## config.mk

```make
export PLATFORM = ihp-sg13g2
export DESIGN_NAME = seg_display_capture_flat
export DESIGN_NICKNAME = d
export VERILOG_FILES = /design/src/rtl/seg_display_capture_if.sv /design/src/rtl/seg_display_capture.sv /design/src/flat_wrapper.sv
export SDC_FILE = /design/constraint.sdc
export NUM_CORES = 1
export LEC_CHECK = 0
export ABC_AREA = 1
export CORE_MARGIN = 30
export CORE_UTILIZATION = 40
export CTS_CLUSTER_DIAMETER = 100
export DETAILED_ROUTE_END_ITERATION = 7
export DONT_BUFFER_PORTS = 1
export PLACE_DENSITY = 0.67
export SYNTH_ARGS = -nofsm -noshare
export SYNTH_HDL_FRONTEND = slang
export SYNTH_SLANG_ARGS = --single-unit
```

## constraint.sdc

```tcl
create_clock -name clk -period 2.1 [get_ports clk]
set_input_delay 0.42 -clock clk [delete_from_list [all_inputs] [get_ports clk]]
set_output_delay 0.42 -clock clk [all_outputs]
set_load 0.01 [all_outputs]
```

## src/rtl/seg_display_capture_if.sv

```systemverilog
// Bus bundle for the seven-segment capture block: scanned display lines in,
// rebuilt characters and status strobes out.
interface seg_display_capture_if;
    logic [7:0] segments;
    logic [3:0] digit_select;
    logic [7:0] char0;
    logic [7:0] char1;
    logic [7:0] char2;
    logic [7:0] char3;
    logic [3:0] char_valid;
    logic       frame_done;
    logic       changed;
    logic       timeout;

    modport slave (
        input  segments, digit_select,
        output char0, char1, char2, char3, char_valid, frame_done, changed, timeout
    );

    modport master (
        output segments, digit_select,
        input  char0, char1, char2, char3, char_valid, frame_done, changed, timeout
    );
endinterface

```

## src/rtl/seg_display_capture.sv

```systemverilog
// Rebuilds four ASCII chars from a scanned 7-seg bus; a pair commits STABLE_CNT
// edges after it is registered. Pure observer: no backpressure to the display side.
module seg_display_capture #(
    parameter int unsigned STABLE_CNT = 1,
    parameter int unsigned TIMEOUT    = 1024
) (
    input logic                  clk,
    input logic                  rst,
    seg_display_capture_if.slave bus
);
    localparam int unsigned    TW      = $clog2(TIMEOUT + 1);
    localparam logic [TW-1:0]  T_LIM   = TW'(TIMEOUT);
    localparam logic [7:0]     RUN_LIM = 8'(STABLE_CNT);

    typedef enum logic [1:0] {IDLE, TRACK, HELD} state_t;

    state_t            state_q, state_d;
    logic [7:0]        seg_q;
    logic [3:0]        sel_q;
    logic [11:0]       prev_q;
    logic [7:0]        run_q, run_d;
    logic [TW-1:0]     tcnt_q, tcnt_d;
    logic [3:0][7:0]   char_q, char_d;
    logic [3:0]        valid_q, valid_d;
    logic [3:0]        seen_q, seen_d;
    logic              frame_q, frame_d;
    logic              changed_q, changed_d;
    logic              timeout_q, timeout_d;
    logic              sel_ok;
    logic [1:0]        idx;
    logic              commit;
    logic [7:0]        dec;

    function automatic logic [7:0] decode(input logic [7:0] s);
        case (s)
            8'hC0: decode = 8'h30;  8'hF9: decode = 8'h31;
            8'hA4: decode = 8'h32;  8'hB0: decode = 8'h33;
            8'h99: decode = 8'h34;  8'h92: decode = 8'h35;
            8'h82: decode = 8'h36;  8'hF8: decode = 8'h37;
            8'h80: decode = 8'h38;  8'h98: decode = 8'h39;
            8'h88: decode = 8'h41;  8'h83: decode = 8'h42;
            8'hC6: decode = 8'h43;  8'hA1: decode = 8'h44;
            8'h86: decode = 8'h45;  8'h8E: decode = 8'h46;
            8'h89: decode = 8'h48;  8'h8B: decode = 8'h68;
            8'hCF: decode = 8'h49;  8'hF1: decode = 8'h4A;
            8'hC7: decode = 8'h4C;  8'hC8: decode = 8'h4E;
            8'h8C: decode = 8'h50;  8'h40: decode = 8'h51;
            8'h8F: decode = 8'h54;  8'hC1: decode = 8'h55;
            8'h91: decode = 8'h59;  8'hBF: decode = 8'h2D;
            8'hFF: decode = 8'h20;  8'h7F: decode = 8'h2E;
            8'h79: decode = 8'h21;
            default: decode = 8'h3F;
        endcase
    endfunction

    always_comb begin
        sel_ok = 1'b1;
        idx    = 2'd0;
        case (sel_q)
            4'b1110: idx = 2'd0;
            4'b1101: idx = 2'd1;
            4'b1011: idx = 2'd2;
            4'b0111: idx = 2'd3;
            default: sel_ok = 1'b0;
        endcase
    end

    // Glitch filter: a pair must repeat RUN_LIM registered samples before it commits.
    always_comb begin
        state_d = state_q;
        run_d   = run_q;
        commit  = 1'b0;
        if (!sel_ok) begin
            state_d = IDLE;
            run_d   = 8'd0;
        end else begin
            if (state_q == IDLE || {sel_q, seg_q} != prev_q) begin
                state_d = TRACK;
                run_d   = 8'd1;
            end else if (state_q == TRACK) begin
                run_d = run_q + 8'd1;
            end
            if (state_d == TRACK && run_d == RUN_LIM) begin
                commit  = 1'b1;
                state_d = HELD;
            end
        end
    end

    always_comb begin
        dec       = decode(seg_q);
        char_d    = char_q;
        valid_d   = valid_q;
        frame_d   = (seen_q == 4'hF);
        seen_d    = (seen_q == 4'hF) ? 4'h0 : seen_q;
        changed_d = 1'b0;
        tcnt_d    = tcnt_q;
        timeout_d = timeout_q;
        if (commit) begin
            changed_d      = (dec != char_q[idx]);
            char_d[idx]    = dec;
            valid_d[idx]   = 1'b1;
            seen_d[idx]    = 1'b1;
            tcnt_d         = '0;
            timeout_d      = 1'b0;
        end else if (tcnt_q != T_LIM) begin
            tcnt_d = tcnt_q + TW'(1);
            // Loss of scan invalidates everything but keeps the last chars visible.
            if (tcnt_d == T_LIM) begin
                timeout_d = 1'b1;
                valid_d   = 4'h0;
                seen_d    = 4'h0;
            end
        end
    end

    always_ff @(posedge clk) begin
        if (!rst) begin
            state_q   <= IDLE;
            seg_q     <= 8'h00;
            sel_q     <= 4'h0;
            prev_q    <= 12'h000;
            run_q     <= 8'd0;
            tcnt_q    <= '0;
            char_q    <= {4{8'h20}};
            valid_q   <= 4'h0;
            seen_q    <= 4'h0;
            frame_q   <= 1'b0;
            changed_q <= 1'b0;
            timeout_q <= 1'b0;
        end else begin
            state_q   <= state_d;
            seg_q     <= bus.segments;
            sel_q     <= bus.digit_select;
            prev_q    <= {sel_q, seg_q};
            run_q     <= run_d;
            tcnt_q    <= tcnt_d;
            char_q    <= char_d;
            valid_q   <= valid_d;
            seen_q    <= seen_d;
            frame_q   <= frame_d;
            changed_q <= changed_d;
            timeout_q <= timeout_d;
        end
    end

    assign bus.char0      = char_q[0];
    assign bus.char1      = char_q[1];
    assign bus.char2      = char_q[2];
    assign bus.char3      = char_q[3];
    assign bus.char_valid = valid_q;
    assign bus.frame_done = frame_q;
    assign bus.changed    = changed_q;
    assign bus.timeout    = timeout_q;
endmodule
```

## src/flat_wrapper.sv

```systemverilog
// flat-port wrapper written by rule: the top's interface ports become plain ports
module seg_display_capture_flat 
#(
    parameter int unsigned STABLE_CNT = 1,
    parameter int unsigned TIMEOUT    = 1024
)
  (clk, rst, bus_segments, bus_digit_select, bus_char0, bus_char1, bus_char2, bus_char3, bus_char_valid, bus_frame_done, bus_changed, bus_timeout);
  seg_display_capture_if bus_i ();
  input logic clk;
  input logic rst;
  input wire logic [$bits(bus_i.segments)-1:0] bus_segments;
  input wire logic [$bits(bus_i.digit_select)-1:0] bus_digit_select;
  output wire logic [$bits(bus_i.char0)-1:0] bus_char0;
  output wire logic [$bits(bus_i.char1)-1:0] bus_char1;
  output wire logic [$bits(bus_i.char2)-1:0] bus_char2;
  output wire logic [$bits(bus_i.char3)-1:0] bus_char3;
  output wire logic [$bits(bus_i.char_valid)-1:0] bus_char_valid;
  output wire logic [$bits(bus_i.frame_done)-1:0] bus_frame_done;
  output wire logic [$bits(bus_i.changed)-1:0] bus_changed;
  output wire logic [$bits(bus_i.timeout)-1:0] bus_timeout;
  assign bus_i.segments = bus_segments;
  assign bus_i.digit_select = bus_digit_select;
  assign bus_char0 = bus_i.char0;
  assign bus_char1 = bus_i.char1;
  assign bus_char2 = bus_i.char2;
  assign bus_char3 = bus_i.char3;
  assign bus_char_valid = bus_i.char_valid;
  assign bus_frame_done = bus_i.frame_done;
  assign bus_changed = bus_i.changed;
  assign bus_timeout = bus_i.timeout;
  seg_display_capture #(.STABLE_CNT(STABLE_CNT), .TIMEOUT(TIMEOUT)) u_core (.clk(clk), .rst(rst), .bus(bus_i));
endmodule
```

==> flow_summary_export.csv, run 1 <==
group,metric,value,unit
clock_tree,cts_max_path_buffers,2,
clock_tree,clock_tree.htree_level_count,4,
synthesis,synth_ff_type,"sg13g2_dfrbpq_1",
flow_run,max-cap-violations,0,
hold_path,hold_start,"bus_digit_select[2]",
floorplanning,area_of_the_die,45100,um^2
floorplanning,fp.coreArea,22900,um^2
place,place_hpwl,14100,um
floorplanning,well_tap_count,0,
place,placed_cell_area,9760,um^2
place,dp_cells,799,
cells_and_area,filler_cell_count,1445,
power_and_ir_drop,power.clock.fraction,0.413,
timing,time_the_final_worst_path_needs_with_i_o_delays_and_setup,1.92,ns
timing,setup_viol_count_final,0,
routing,detail_route.drc_violations,0,
critical_path,worstSetupEndpointType,"flip-flop",
critical_path,critical_path.max_stage_delay,0.22,ns
hold_path,min_path_type,"input port to flip-flop",
floorplanning,fp-row-count,40,
outcome,violated_checks,"max-fanout violations",
synthesis,syn-mean-instance-area,12.9,um^2
synthesis,yosysTopAreaCell,"sg13g2_dfrbpq_1",
grt,grt_pass1_wl,27900,um
synthesis,post_synth_main_area_contributors,"sg13g2_dfrbpq_1 44%, sg13g2_nand2_1 13%, sg13g2_nor2_1 9.1%",
clock_tree,cts_tree,"done",
power_and_ir_drop,seq_power_share,0.543,
routing,via_per_inst,5.49,
power_and_ir_drop,leakagePower,805,nW
place,gp_routability_congestion,0.506,
synthesis,most_common_library_cells_after_synthesis,"166 x sg13g2_nand2_1, 117 x sg13g2_nor2_1, 93 x sg13g2_inv_1, 84 x sg13g2_dfrbpq_1, 46 x sg13g2_nand3_1",
floorplanning,chipWidth,212,um
critical_path,worstRegToRegCells,16,
critical_path,worst_setup_path_type,"flip-flop to flip-flop",
timing,finalSetupTns,0,ns
power_and_ir_drop,vdd_drop_max,15400,uV
grt,antenna_violations_before_repair,0,
timing,max_slew_margin,0.851,
timing,fin_worst_skew,0.00429,ns
cells_and_area,insertedDiodeCount,0,
critical_path,arrival_time_reported_for_the_critical_path_endpoint,2.10,ns
floorplanning,initial_core_util,0.405,
power_and_ir_drop,p_int,3.41,mW
clock_tree,ctsRootBufferMaster,"sg13g2_buf_8",
cells_and_area,fin_util,0.462,
synthesis,yosys_warnings,1,
synthesis,yosys.cell_count.top_type,"sg13g2_nand2_1",
synthesis,synth_area,9280,um^2
timing,report.final.slew_viol_count,0,
critical_path,critical_path.endpoint,"u_core.bus.char1[3]$_SDFFE_PN0P_",
critical_path,crit_path_cell_trace,"inv_4, nand3_1, nor2b_2, nand3_1, nor2_2, nand3_1, inv_1, nor2_1, nor2b_2, nand2_2, nor2_2, buf_1, buf_2, nand2_2, nand2_1, a21oi_1",
routing,dr.pass1.iters,4,
synthesis,synth_cell_types,33,
power_and_ir_drop,power_frac_comb,0.044,
clock_tree,clk_latency,0.30,ns
cells_and_area,final-instance-count-excl-fill,829,
cells_and_area,syn2layout_area_growth,14.1,%
power_and_ir_drop,switching_power,0.679,mW
cells_and_area,nNetsFinal,833,
routing,antenna_violating_nets_post_route,0,
synthesis,synth.yosys.seq_area_share,0.443,
timing,hold_viol,0,
critical_path,worst_path_max_delay_cell,"sg13g2_dfrbpq_1",
synthesis,synthCells,719,
cells_and_area,final-seq-area,4120,um^2
routing,totalWireLength,18000,um
clock_tree,cts.clk_slew.worst_paths,0.03,ns
critical_path,regToRegEndpoint,"u_core.bus.char1[3]$_SDFFE_PN0P_",
critical_path,regToRegSetupSlack,0.18,ns
synthesis,synth.top_cell.area_share,0.443,
critical_path,critical_path_required,2.28,ns
grt,first_global_vias,4362,
grt,grt_start_max_net_pins,49,
timing,worstMarginPinSlew,0.373,ns
timing,rsz0062_at_grt,"false",
floorplanning,boundaryPins,53,
timing,fmax,520,MHz
routing,drt_first_iter_violations,164,
synthesis,ys_seq_elements,84,
outcome,outcome,"finished with violations",
critical_path,timing.critical_path.from_type,"flip-flop",
cells_and_area,multi_input_comb_area,4250,um^2
timing,pins_over_their_fanout_limit,1,
grt,total_grt_overflow,0,
routing,detail_route.wl_per_cell,21.7,um
critical_path,worst_path_most_repeated_cell,"sg13g2_nand3_1",
critical_path,worst-path-max-fanout,8,
clock_tree,numCtsBuffers,17,
cells_and_area,stdcell_area,10600,um^2
grt,grt_usage,0.0541,
critical_path,startpoint,"u_core.state_q[1]$_SDFF_PN0_",
routing,vias,4549,
place,placement.io_buffers,0,
floorplanning,chipHeight,212,um
critical_path,worstReg2RegStart,"u_core.state_q[1]$_SDFF_PN0_",
power_and_ir_drop,pd_cells,386,nW/um^2
power_and_ir_drop,swShare,0.166,
cells_and_area,layout-drive-gt1-share,0.0663,
timing,share_of_the_clock_period_used_by_the_worst_path,0.915,
clock_tree,post_cts_resize_count,0,
clock_tree,clock-sinks,84,
[layer usage]
| layer | GRT usage | vias to the layer above | share of wire | wire length (um) |
|---|---|---|---|---|
| Metal1 | - | 2442 | - | - |
| Metal2 | 0.138 | 1991 | 0.52 | 9360 |
| Metal3 | 0.0838 | 114 | 0.43 | 7790 |
| Metal4 | 0.000875 | 2 | 0.046 | 832 |
| Metal5 | 0 | - | 0.00017 | 3 |
[cell families after synthesis]
group | Yosys count | share of synthesized area
XOR/XNOR | 5 | 0.00782
AND/OR/NAND/NOR | 437 | 0.388
other | 2 | 0.00156
flip-flops | 84 | 0.443
AO/OA/AOI/OAI | 60 | 0.0619
buffers and inverters | 131 | 0.0979
[state kept, by name (all words and copies together) (netlist names), 7 cells and up]
register / cells
u_core.seg_q: 8
u_core.bus.char3: 7
u_core.bus.char0: 7
u_core.bus.char2: 7
u_core.prev_q: 12
u_core.run_q: 8
u_core.bus.char1: 7
u_core.tcnt_q: 11
[power groups by stage]
stage	sequential, mW	clock, mW	combinational, mW
floorplan	2.23	0	0.159
global placement	2.24	0	0.171
detailed placement	2.24	0	0.172
CTS	2.22	1.73	0.172
global route	2.23	1.79	0.203
finish	2.22	1.69	0.179
[area by class of cell]
class	instances	share of cell area
multi-input cells	502	0.401
clock buffers	17	0.0708
tie cells	88	0.0603
clock inverters	12	0.00617
flip-flops and latches	84	0.389
repair buffers	25	0.0183
inverters	101	0.0550
[placed cells by master, fill, tap and decap left out, drive strengths merged]
| master | n |
|---|---|
| a21o | 2 |
| buf | 42 |
| nor3 | 23 |
| a221oi | 4 |
| xor2 | 2 |
| xnor2 | 3 |
| and2 | 1 |
| nor4 | 5 |
| tiehi | 84 |
| a22oi | 1 |
| nand2 | 174 |
| nand4 | 22 |
| nand3b | 4 |
| nand3 | 46 |
| a21oi | 39 |
| nand2b | 17 |
| and3 | 1 |
| nor2 | 127 |
| o21ai | 14 |
| nor2b | 17 |
| tielo | 4 |
| inv | 113 |
| dfrbpq | 84 |
[how the worst min path moves through the flow]
stage	endpoint	slack, ns	cells past startpoint
floorplan	u_core.tcnt_q[0]$_SDFFE_PP0P_	0.25	1
global placement	u_core.tcnt_q[0]$_SDFFE_PP0P_	0.27	1
detailed placement	u_core.tcnt_q[0]$_SDFFE_PP0P_	0.27	1
CTS	u_core.sel_q[2]$_SDFF_PN0_	0.19	2
global route	u_core.sel_q[2]$_SDFF_PN0_	0.18	2
finish	u_core.sel_q[2]$_SDFF_PN0_	0.20	2
[timing repair]
item | in CTS | in global routing
hold buffers | 0 | 0
setup buffers | 0 | 1
endpoints found under the setup margin | 0 | 5
[stage by stage]
stage          setup WS [ns]  power (mW)  hold slack [ns]
4_1_cts                0.112        4.12            0.186
3_3_place_gp           0.164        2.41            0.270
5_1_grt              0.00660        4.22            0.176
3_5_place_dp           0.126        2.41            0.273
6_report               0.178        4.09            0.204
2_1_floorplan          0.564        2.39            0.248
[critical path: cells and delay by family (launching register included)]
kind | cells | cell delay, ns
AO/OA/AOI/OAI | 1 | 0.07
AND/OR/NAND/NOR | 11 | 1.12
buffers and inverters | 4 | 0.40
flip-flops | 1 | 0.22
No activity file was read; power rests on OpenSTA's default activity.
==> run 2, diff against run 1 <==
--- a/config.mk
+++ b/config.mk
@@ -7,11 +7,11 @@
 export LEC_CHECK = 0
 export ABC_AREA = 1
 export CORE_MARGIN = 30
-export CORE_UTILIZATION = 40
+export CORE_UTILIZATION = 60
 export CTS_CLUSTER_DIAMETER = 100
 export DETAILED_ROUTE_END_ITERATION = 7
 export DONT_BUFFER_PORTS = 1
-export PLACE_DENSITY = 0.67
+export PLACE_DENSITY = 0.89
 export SYNTH_ARGS = -nofsm -noshare
 export SYNTH_HDL_FRONTEND = slang
 export SYNTH_SLANG_ARGS = --single-unit
==> constraint.sdc (replaced) <==
create_clock -name clk -period 1.8 [get_ports clk]
set_input_delay 0.36 -clock clk [delete_from_list [all_inputs] [get_ports clk]]
set_output_delay 0.36 -clock clk [all_outputs]
set_load 0.01 [all_outputs]
==> run 2 against run 1 <==
The flow still finishes with violations (max-fanout violations). Via count rose by 9.7%. Global-route usage increased by 1.9 points. Total power decreased by 1.5%. Combinational power rose by 34%. Sequential share of layout area about the same. First-iteration DRC count increased by 67%. Design area up 0.44%. Sequential power grew 17%. Cell count is 3.1% higher.
==> flow_summary_export.csv, run 2 (same netlist as run 1, synthesis figures left out) <==
group,metric,value,unit
routing,vias,4990,
timing,fin_worst_skew,0.00641,ns
grt,grt_start_max_net_pins,49,
clock_tree,clock_tree.htree_level_count,4,
timing,fmax,574,MHz
timing,rsz0062_at_grt,"true",
critical_path,worst_path_max_delay_cell,"sg13g2_dfrbpq_2",
grt,antenna_violations_before_repair,0,
timing,hold_ws,0.0983,ns
floorplanning,area_of_the_die,34000,um^2
clock_tree,ctsHoldBuffers,0,
power_and_ir_drop,pd_cells,379,nW/um^2
outcome,violated_checks,"max-fanout violations",
clock_tree,numCtsBuffers,17,
cells_and_area,largest_register_ffs,12,
cells_and_area,syn2layout_area_growth,14.6,%
clock_tree,clk_latency,0.34,ns
timing,worstMarginPinSlew,0.319,ns
floorplanning,fp-row-count,32,
cells_and_area,nNetsFinal,859,
place,gp_routability_congestion,0.530,
timing,pins_over_their_fanout_limit,1,
routing,detail_route.drc_violations,0,
clock_tree,cts_max_path_buffers,2,
grt,total_grt_overflow,0,
critical_path,arrival_time_reported_for_the_critical_path_endpoint,1.95,ns
routing,via_per_inst,5.84,
critical_path,crit_path_cell_trace,"inv_4, nand3_1, nor2b_2, nand3_1, nor2_2, nand3_1, inv_1, nor2_1, nor2b_2, nand2_2, nor2_2, nand2_2, buf_2, nand2_2, nand2_2, a21oi_1",
floorplanning,chipWidth,184,um
timing,share_of_the_clock_period_used_by_the_worst_path,0.967,
critical_path,critical_path.max_stage_delay,0.20,ns
clock_tree,ctsRootBufferMaster,"sg13g2_buf_4",
cells_and_area,layout-drive-gt1-share,0.125,
floorplanning,fp.coreArea,15000,um^2
timing,time_the_final_worst_path_needs_with_i_o_delays_and_setup,1.74,ns
grt,grt_pass1_wl,29300,um
grt,grt_usage,0.0734,
outcome,outcome,"finished with violations",
critical_path,worstSetupEndpointType,"flip-flop",
place,placement.io_buffers,0,
routing,drt_first_iter_violations,274,
timing,report.final.slew_viol_count,0,
power_and_ir_drop,vdd_drop_max,10600,uV
power_and_ir_drop,p_total,4.03,mW
critical_path,worst-path-max-fanout,6,
critical_path,worst_path_most_repeated_cell,"sg13g2_nand2_2",
routing,detail_route.wl_per_cell,22.4,um
critical_path,worst_setup_path_type,"flip-flop to flip-flop",
critical_path,critical_path_required,2.01,ns
cells_and_area,insertedDiodeCount,0,
floorplanning,boundaryPins,53,
cells_and_area,fin_util,0.710,
routing,antenna_violating_nets_post_route,0,
cells_and_area,most_flop_heavy_register,"u_core.prev_q",
floorplanning,well_tap_count,0,
floorplanning,chipHeight,184,um
flow_run,max-cap-violations,0,
place,place_hpwl,14900,um
power_and_ir_drop,leakagePower,328,nW
cells_and_area,layout.cells.most_common_list,"154 x sg13g2_nand2_1, 104 x sg13g2_inv_1, 103 x sg13g2_nor2_1, 84 x sg13g2_tiehi, 74 x sg13g2_dfrbpq_1",
routing,dr.pass1.iters,4,
floorplanning,initial_core_util,0.620,
hold_path,min_path_type,"input port to flip-flop",
timing,setup_viol_count_final,0,
timing,max_slew_margin,0.873,
cells_and_area,top_registers,"u_core.prev_q: 12 flops, u_core.tcnt_q: 11 flops",
grt,first_global_vias,4667,
clock_tree,cts_tree,"done",
clock_tree,clock-sinks,84,
cells_and_area,mostFrequentLayoutCell,"sg13g2_nand2_1",
routing,totalWireLength,19200,um
critical_path,timing.critical_path.from_type,"flip-flop",
timing,hold_viol,0,
clock_tree,cts.clk_slew.worst_paths,0.04,ns
## run 2: stage by stage
stage / setup TNS [ns] / cells / instance area [um^2] / setup WS, ns
after floorplan: 0 / 805 / 9910 / 0.264
after global placement: 0 / 809 / 9860 / 0.00731
after detailed placement: -0.370 / 809 / 9860 / -0.0659
after CTS: 0 / 840 / 10400 / 0.00787
after global routing: -0.658 / 855 / 10600 / -0.0701
final: 0 / 855 / 10600 / 0.0586
## run 2: layout make-up
type | instances | area [um^2]
clock buffers | 17 | 392
clock inverters | 12 | 65.3
fillers | 685 | 4340
inverters | 101 | 584
multi-input cells | 502 | 4370
flip-flops and latches | 84 | 4130
tie cells | 88 | 639
repair buffers | 51 | 455
## run 2: worst paths after layout
kind                                  from                               endpoint  slack (ns)  cells past startpoint
min reg2reg  u_core.tcnt_q[0]$_SDFFE_PP0P_          u_core.tcnt_q[0]$_SDFFE_PP0P_        0.28                      1
max           u_core.state_q[1]$_SDFF_PN0_  u_core.bus.char_valid[0]$_SDFFE_PN0P_        0.06                     16
min                        bus_segments[5]             u_core.seg_q[5]$_SDFF_PN0_         0.1                      2
max reg2reg   u_core.state_q[1]$_SDFF_PN0_  u_core.bus.char_valid[0]$_SDFFE_PN0P_        0.06                     16
## run 2: critical path, delay by kind of cell, from the launching register on
kind | cells | cell delay [ns]
flops | 1 | 0.20
buf+inv | 3 | 0.22
simple gates | 12 | 1.12
compound gates | 1 | 0.09
## run 2: what timing repair did
action | CTS | global route
setup buffers | 2 | 16
setup endpoints to repair | 10 | 53
resized for setup | 8 | 46
pin swaps | 1 | 9
## run 2: power by group
part / total, mW / switching, mW / internal (mW)
sequential: 2.59 / 0.0304 / 2.56
clock: 1.20 / 0.506 / 0.691
combinational: 0.239 / 0.162 / 0.0773
## run 2: per-layer routing
layer   track usage  wire [um]  vias up
Metal5            0         36        -
Metal4      0.00235       1350        5
Metal3        0.106       7610      261
Metal2        0.196      10200     2228
Metal1            -          -     2496
==> run 3, diff against run 2 <==
--- a/config.mk
+++ b/config.mk
@@ -6,6 +6,7 @@
 export NUM_CORES = 1
 export LEC_CHECK = 0
 export ABC_AREA = 1
+export CORE_ASPECT_RATIO = 1.2
 export CORE_MARGIN = 30
 export CORE_UTILIZATION = 60
 export CTS_CLUSTER_DIAMETER = 100
==> run 3 against run 2 <==
Sequential cell count did not move. Via count grew 4.7%. Core utilization grew 0.61 points. The flow still finishes with violations (max-fanout violations). Largest cell class unchanged. Design area up 0.90%. Critical path type unchanged. Routed wire length grew 6.1%.
==> flow_summary_export.csv, run 3 (same netlist as run 1, synthesis figures left out) <==
group,metric,value,unit
floorplanning,area_of_the_die,34100,um^2
grt,antenna_violations_before_repair,0,
critical_path,worst-path-max-fanout,6,
outcome,outcome,"finished with violations",
floorplanning,well_tap_count,0,
power_and_ir_drop,seq_power_share,0.641,
clock_tree,ctsHoldBuffers,0,
timing,hold_viol,0,
timing,time_the_final_worst_path_needs_with_i_o_delays_and_setup,1.77,ns
power_and_ir_drop,vdd_drop_max,11200,uV
timing,share_of_the_clock_period_used_by_the_worst_path,0.981,
hold_path,min_path_type,"input port to flip-flop",
critical_path,worstSetupEndpointType,"flip-flop",
timing,fmax,566,MHz
cells_and_area,syn2layout_area_growth,15.6,%
cells_and_area,fin_util,0.716,
timing,max_slew_margin,0.906,
floorplanning,fp.coreArea,15000,um^2
place,gp_routability_congestion,0.554,
critical_path,regToRegEndpoint,"u_core.tcnt_q[0]$_SDFFE_PP0P_",
critical_path,regToRegSetupSlack,0.03,ns
floorplanning,boundaryPins,53,
grt,grt_usage,0.0758,
critical_path,worst_setup_path_type,"flip-flop to flip-flop",
cells_and_area,layout.cells.most_common_list,"157 x sg13g2_nand2_1, 108 x sg13g2_nor2_1, 103 x sg13g2_inv_1, 84 x sg13g2_tiehi, 73 x sg13g2_dfrbpq_1",
timing,layout_setup_ws,0.0343,ns
grt,total_grt_overflow,0,
clock_tree,ctsRootBufferMaster,"sg13g2_buf_4",
grt,grt_start_max_net_pins,49,
clock_tree,clk_latency,0.34,ns
place,placed_cell_area,9800,um^2
hold_path,worstHoldEndpoint,"u_core.sel_q[3]$_SDFF_PN0_",
routing,vias,5224,
cells_and_area,stdcell_area,10700,um^2
clock_tree,clock-sinks,84,
critical_path,critical_path_required,2.00,ns
critical_path,arrival_time_reported_for_the_critical_path_endpoint,1.96,ns
outcome,violated_checks,"max-fanout violations",
grt,grt_pass1_wl,30400,um
timing,setup_viol_count_final,0,
routing,detail_route.drc_violations,0,
routing,drt_first_iter_violations,439,
routing,detail_route.wl_per_cell,23.7,um
routing,dr.pass1.iters,5,
power_and_ir_drop,power.clock.fraction,0.299,
hold_path,hold_start,"bus_digit_select[3]",
routing,via_per_inst,6.08,
flow_run,max-cap-violations,0,
critical_path,worstReg2RegStart,"u_core.state_q[1]$_SDFF_PN0_",
clock_tree,cts_max_path_buffers,2,
power_and_ir_drop,leakagePower,319,nW
timing,rsz0062_at_grt,"true",
cells_and_area,mostFrequentLayoutCell,"sg13g2_nand2_1",
cells_and_area,insertedDiodeCount,0,
floorplanning,chipHeight,196,um
power_and_ir_drop,power_frac_comb,0.060,
power_and_ir_drop,pd_cells,377,nW/um^2
timing,fin_worst_skew,0.00843,ns
routing,totalWireLength,20300,um
floorplanning,chipWidth,174,um
timing,pins_over_their_fanout_limit,1,
timing,finalSetupTns,0,ns
floorplanning,initial_core_util,0.619,
cells_and_area,top_registers,"u_core.prev_q: 12 flops, u_core.tcnt_q: 11 flops",
hold_path,number_of_cells_on_the_worst_hold_path,2,
clock_tree,cts_tree,"done",
cells_and_area,most_flop_heavy_register,"u_core.prev_q",
power_and_ir_drop,switching_power,0.714,mW
power_and_ir_drop,swShare,0.176,
critical_path,timing.critical_path.from_type,"flip-flop",
timing,worstMarginPinSlew,0.234,ns
clock_tree,cts.clk_slew.worst_paths,0.04,ns
cells_and_area,nNetsFinal,863,
floorplanning,fp-row-count,35,
routing,antenna_violating_nets_post_route,0,
place,placement.io_buffers,0,
clock_tree,numCtsBuffers,17,
cells_and_area,layout-drive-gt1-share,0.127,
power_and_ir_drop,p_int,3.33,mW
place,place_hpwl,15100,um
cells_and_area,largest_register_ffs,12,
grt,first_global_vias,4654,
critical_path,worstRegToRegCells,17,
place,pre_cts_ws,-0.0620,ns
timing,report.final.slew_viol_count,0,
clock_tree,clock_tree.htree_level_count,4,
[run 3: cell types whose count changed in the layout (fill, tap and decap cells not counted), moves of 3 or more]
cell / change
sg13g2_nor2_1: +5
sg13g2_nand2_1: +3
sg13g2_a21oi_2: +4
sg13g2_nor2_2: -5
sg13g2_a21oi_1: -4
sg13g2_nand2_2: -3
sg13g2_buf_8: +3
[run 3: power by group through the flow]
stage	Clock, mW	Sequential, mW	Combinational, mW
5_1_grt	1.30	2.60	0.272
3_3_place_gp	0	2.62	0.195
6_report	1.21	2.59	0.244
3_5_place_dp	0	2.62	0.203
4_1_cts	1.23	2.59	0.208
2_1_floorplan	0	2.60	0.185
[run 3: worst max-delay path by stage]
stage | endpoint | start | slack [ns]
final | u_core.tcnt_q[0]$_SDFFE_PP0P_ | u_core.state_q[1]$_SDFF_PN0_ | 0.03
after global routing | u_core.bus.changed$_SDFF_PN0_ | u_core.seg_q[0]$_SDFF_PN0_ | -0.11
after CTS | u_core.bus.changed$_SDFF_PN0_ | u_core.seg_q[0]$_SDFF_PN0_ | -0.03
after detailed placement | u_core.bus.changed$_SDFF_PN0_ | u_core.seg_q[0]$_SDFF_PN0_ | -0.06
after global placement | u_core.bus.changed$_SDFF_PN0_ | u_core.seg_q[3]$_SDFF_PN0_ | 0.02
after floorplan | u_core.bus.char0[0]$_SDFFE_PN0P_ | u_core.state_q[1]$_SDFF_PN0_ | 0.26
[run 3: cell type report]
| type | instances | area (um^2) |
|---|---|---|
| fillers | 714 | 4250 |
| inverters | 101 | 593 |
| multi-input cells | 502 | 4370 |
| tie cells | 88 | 639 |
| repair buffers | 55 | 537 |
| flip-flops and latches | 84 | 4140 |
| clock inverters | 12 | 65.3 |
| clock buffers | 17 | 392 |
[run 3: worst max-delay path, stage by stage, from the launching register on]
cell and delay [ns]:
sg13g2_dfrbpq_2 0.21, sg13g2_inv_4 0.03, sg13g2_nand3_1 0.08, sg13g2_nor2b_2 0.07
sg13g2_buf_1 0.08, sg13g2_buf_4 0.10, sg13g2_nand4_1 0.12, sg13g2_buf_2 0.12
sg13g2_nand2b_1 0.07, sg13g2_nand3_1 0.08, sg13g2_nor2b_2 0.10, sg13g2_nand2_2 0.03
sg13g2_nor2_2 0.04, sg13g2_buf_8 0.08, sg13g2_nand2_2 0.08, sg13g2_nand2_2 0.12
sg13g2_buf_8 0.11, sg13g2_nor3_1 0.10
[run 3: repair_timing]
item,CTS,global route
setup buffers,0,26
setup endpoints to repair,18,50
pin swaps,1,16
gates resized for setup,7,54
[run 3: per-stage QoR]
step / hold WS (ns) / std cells / power, mW
finish: 0.107 / 859 / 4.05
floorplan: 0.248 / 805 / 2.78
global route: 0.0848 / 859 / 4.17
CTS: 0.0893 / 833 / 4.03
global placement: 0.263 / 804 / 2.81
detailed placement: 0.271 / 804 / 2.82
[run 3: per-layer routing]
metal	global-route usage	wire, um
Metal4	0.00582	2070
Metal3	0.103	7620
Metal2	0.206	10600
Metal5	0	102
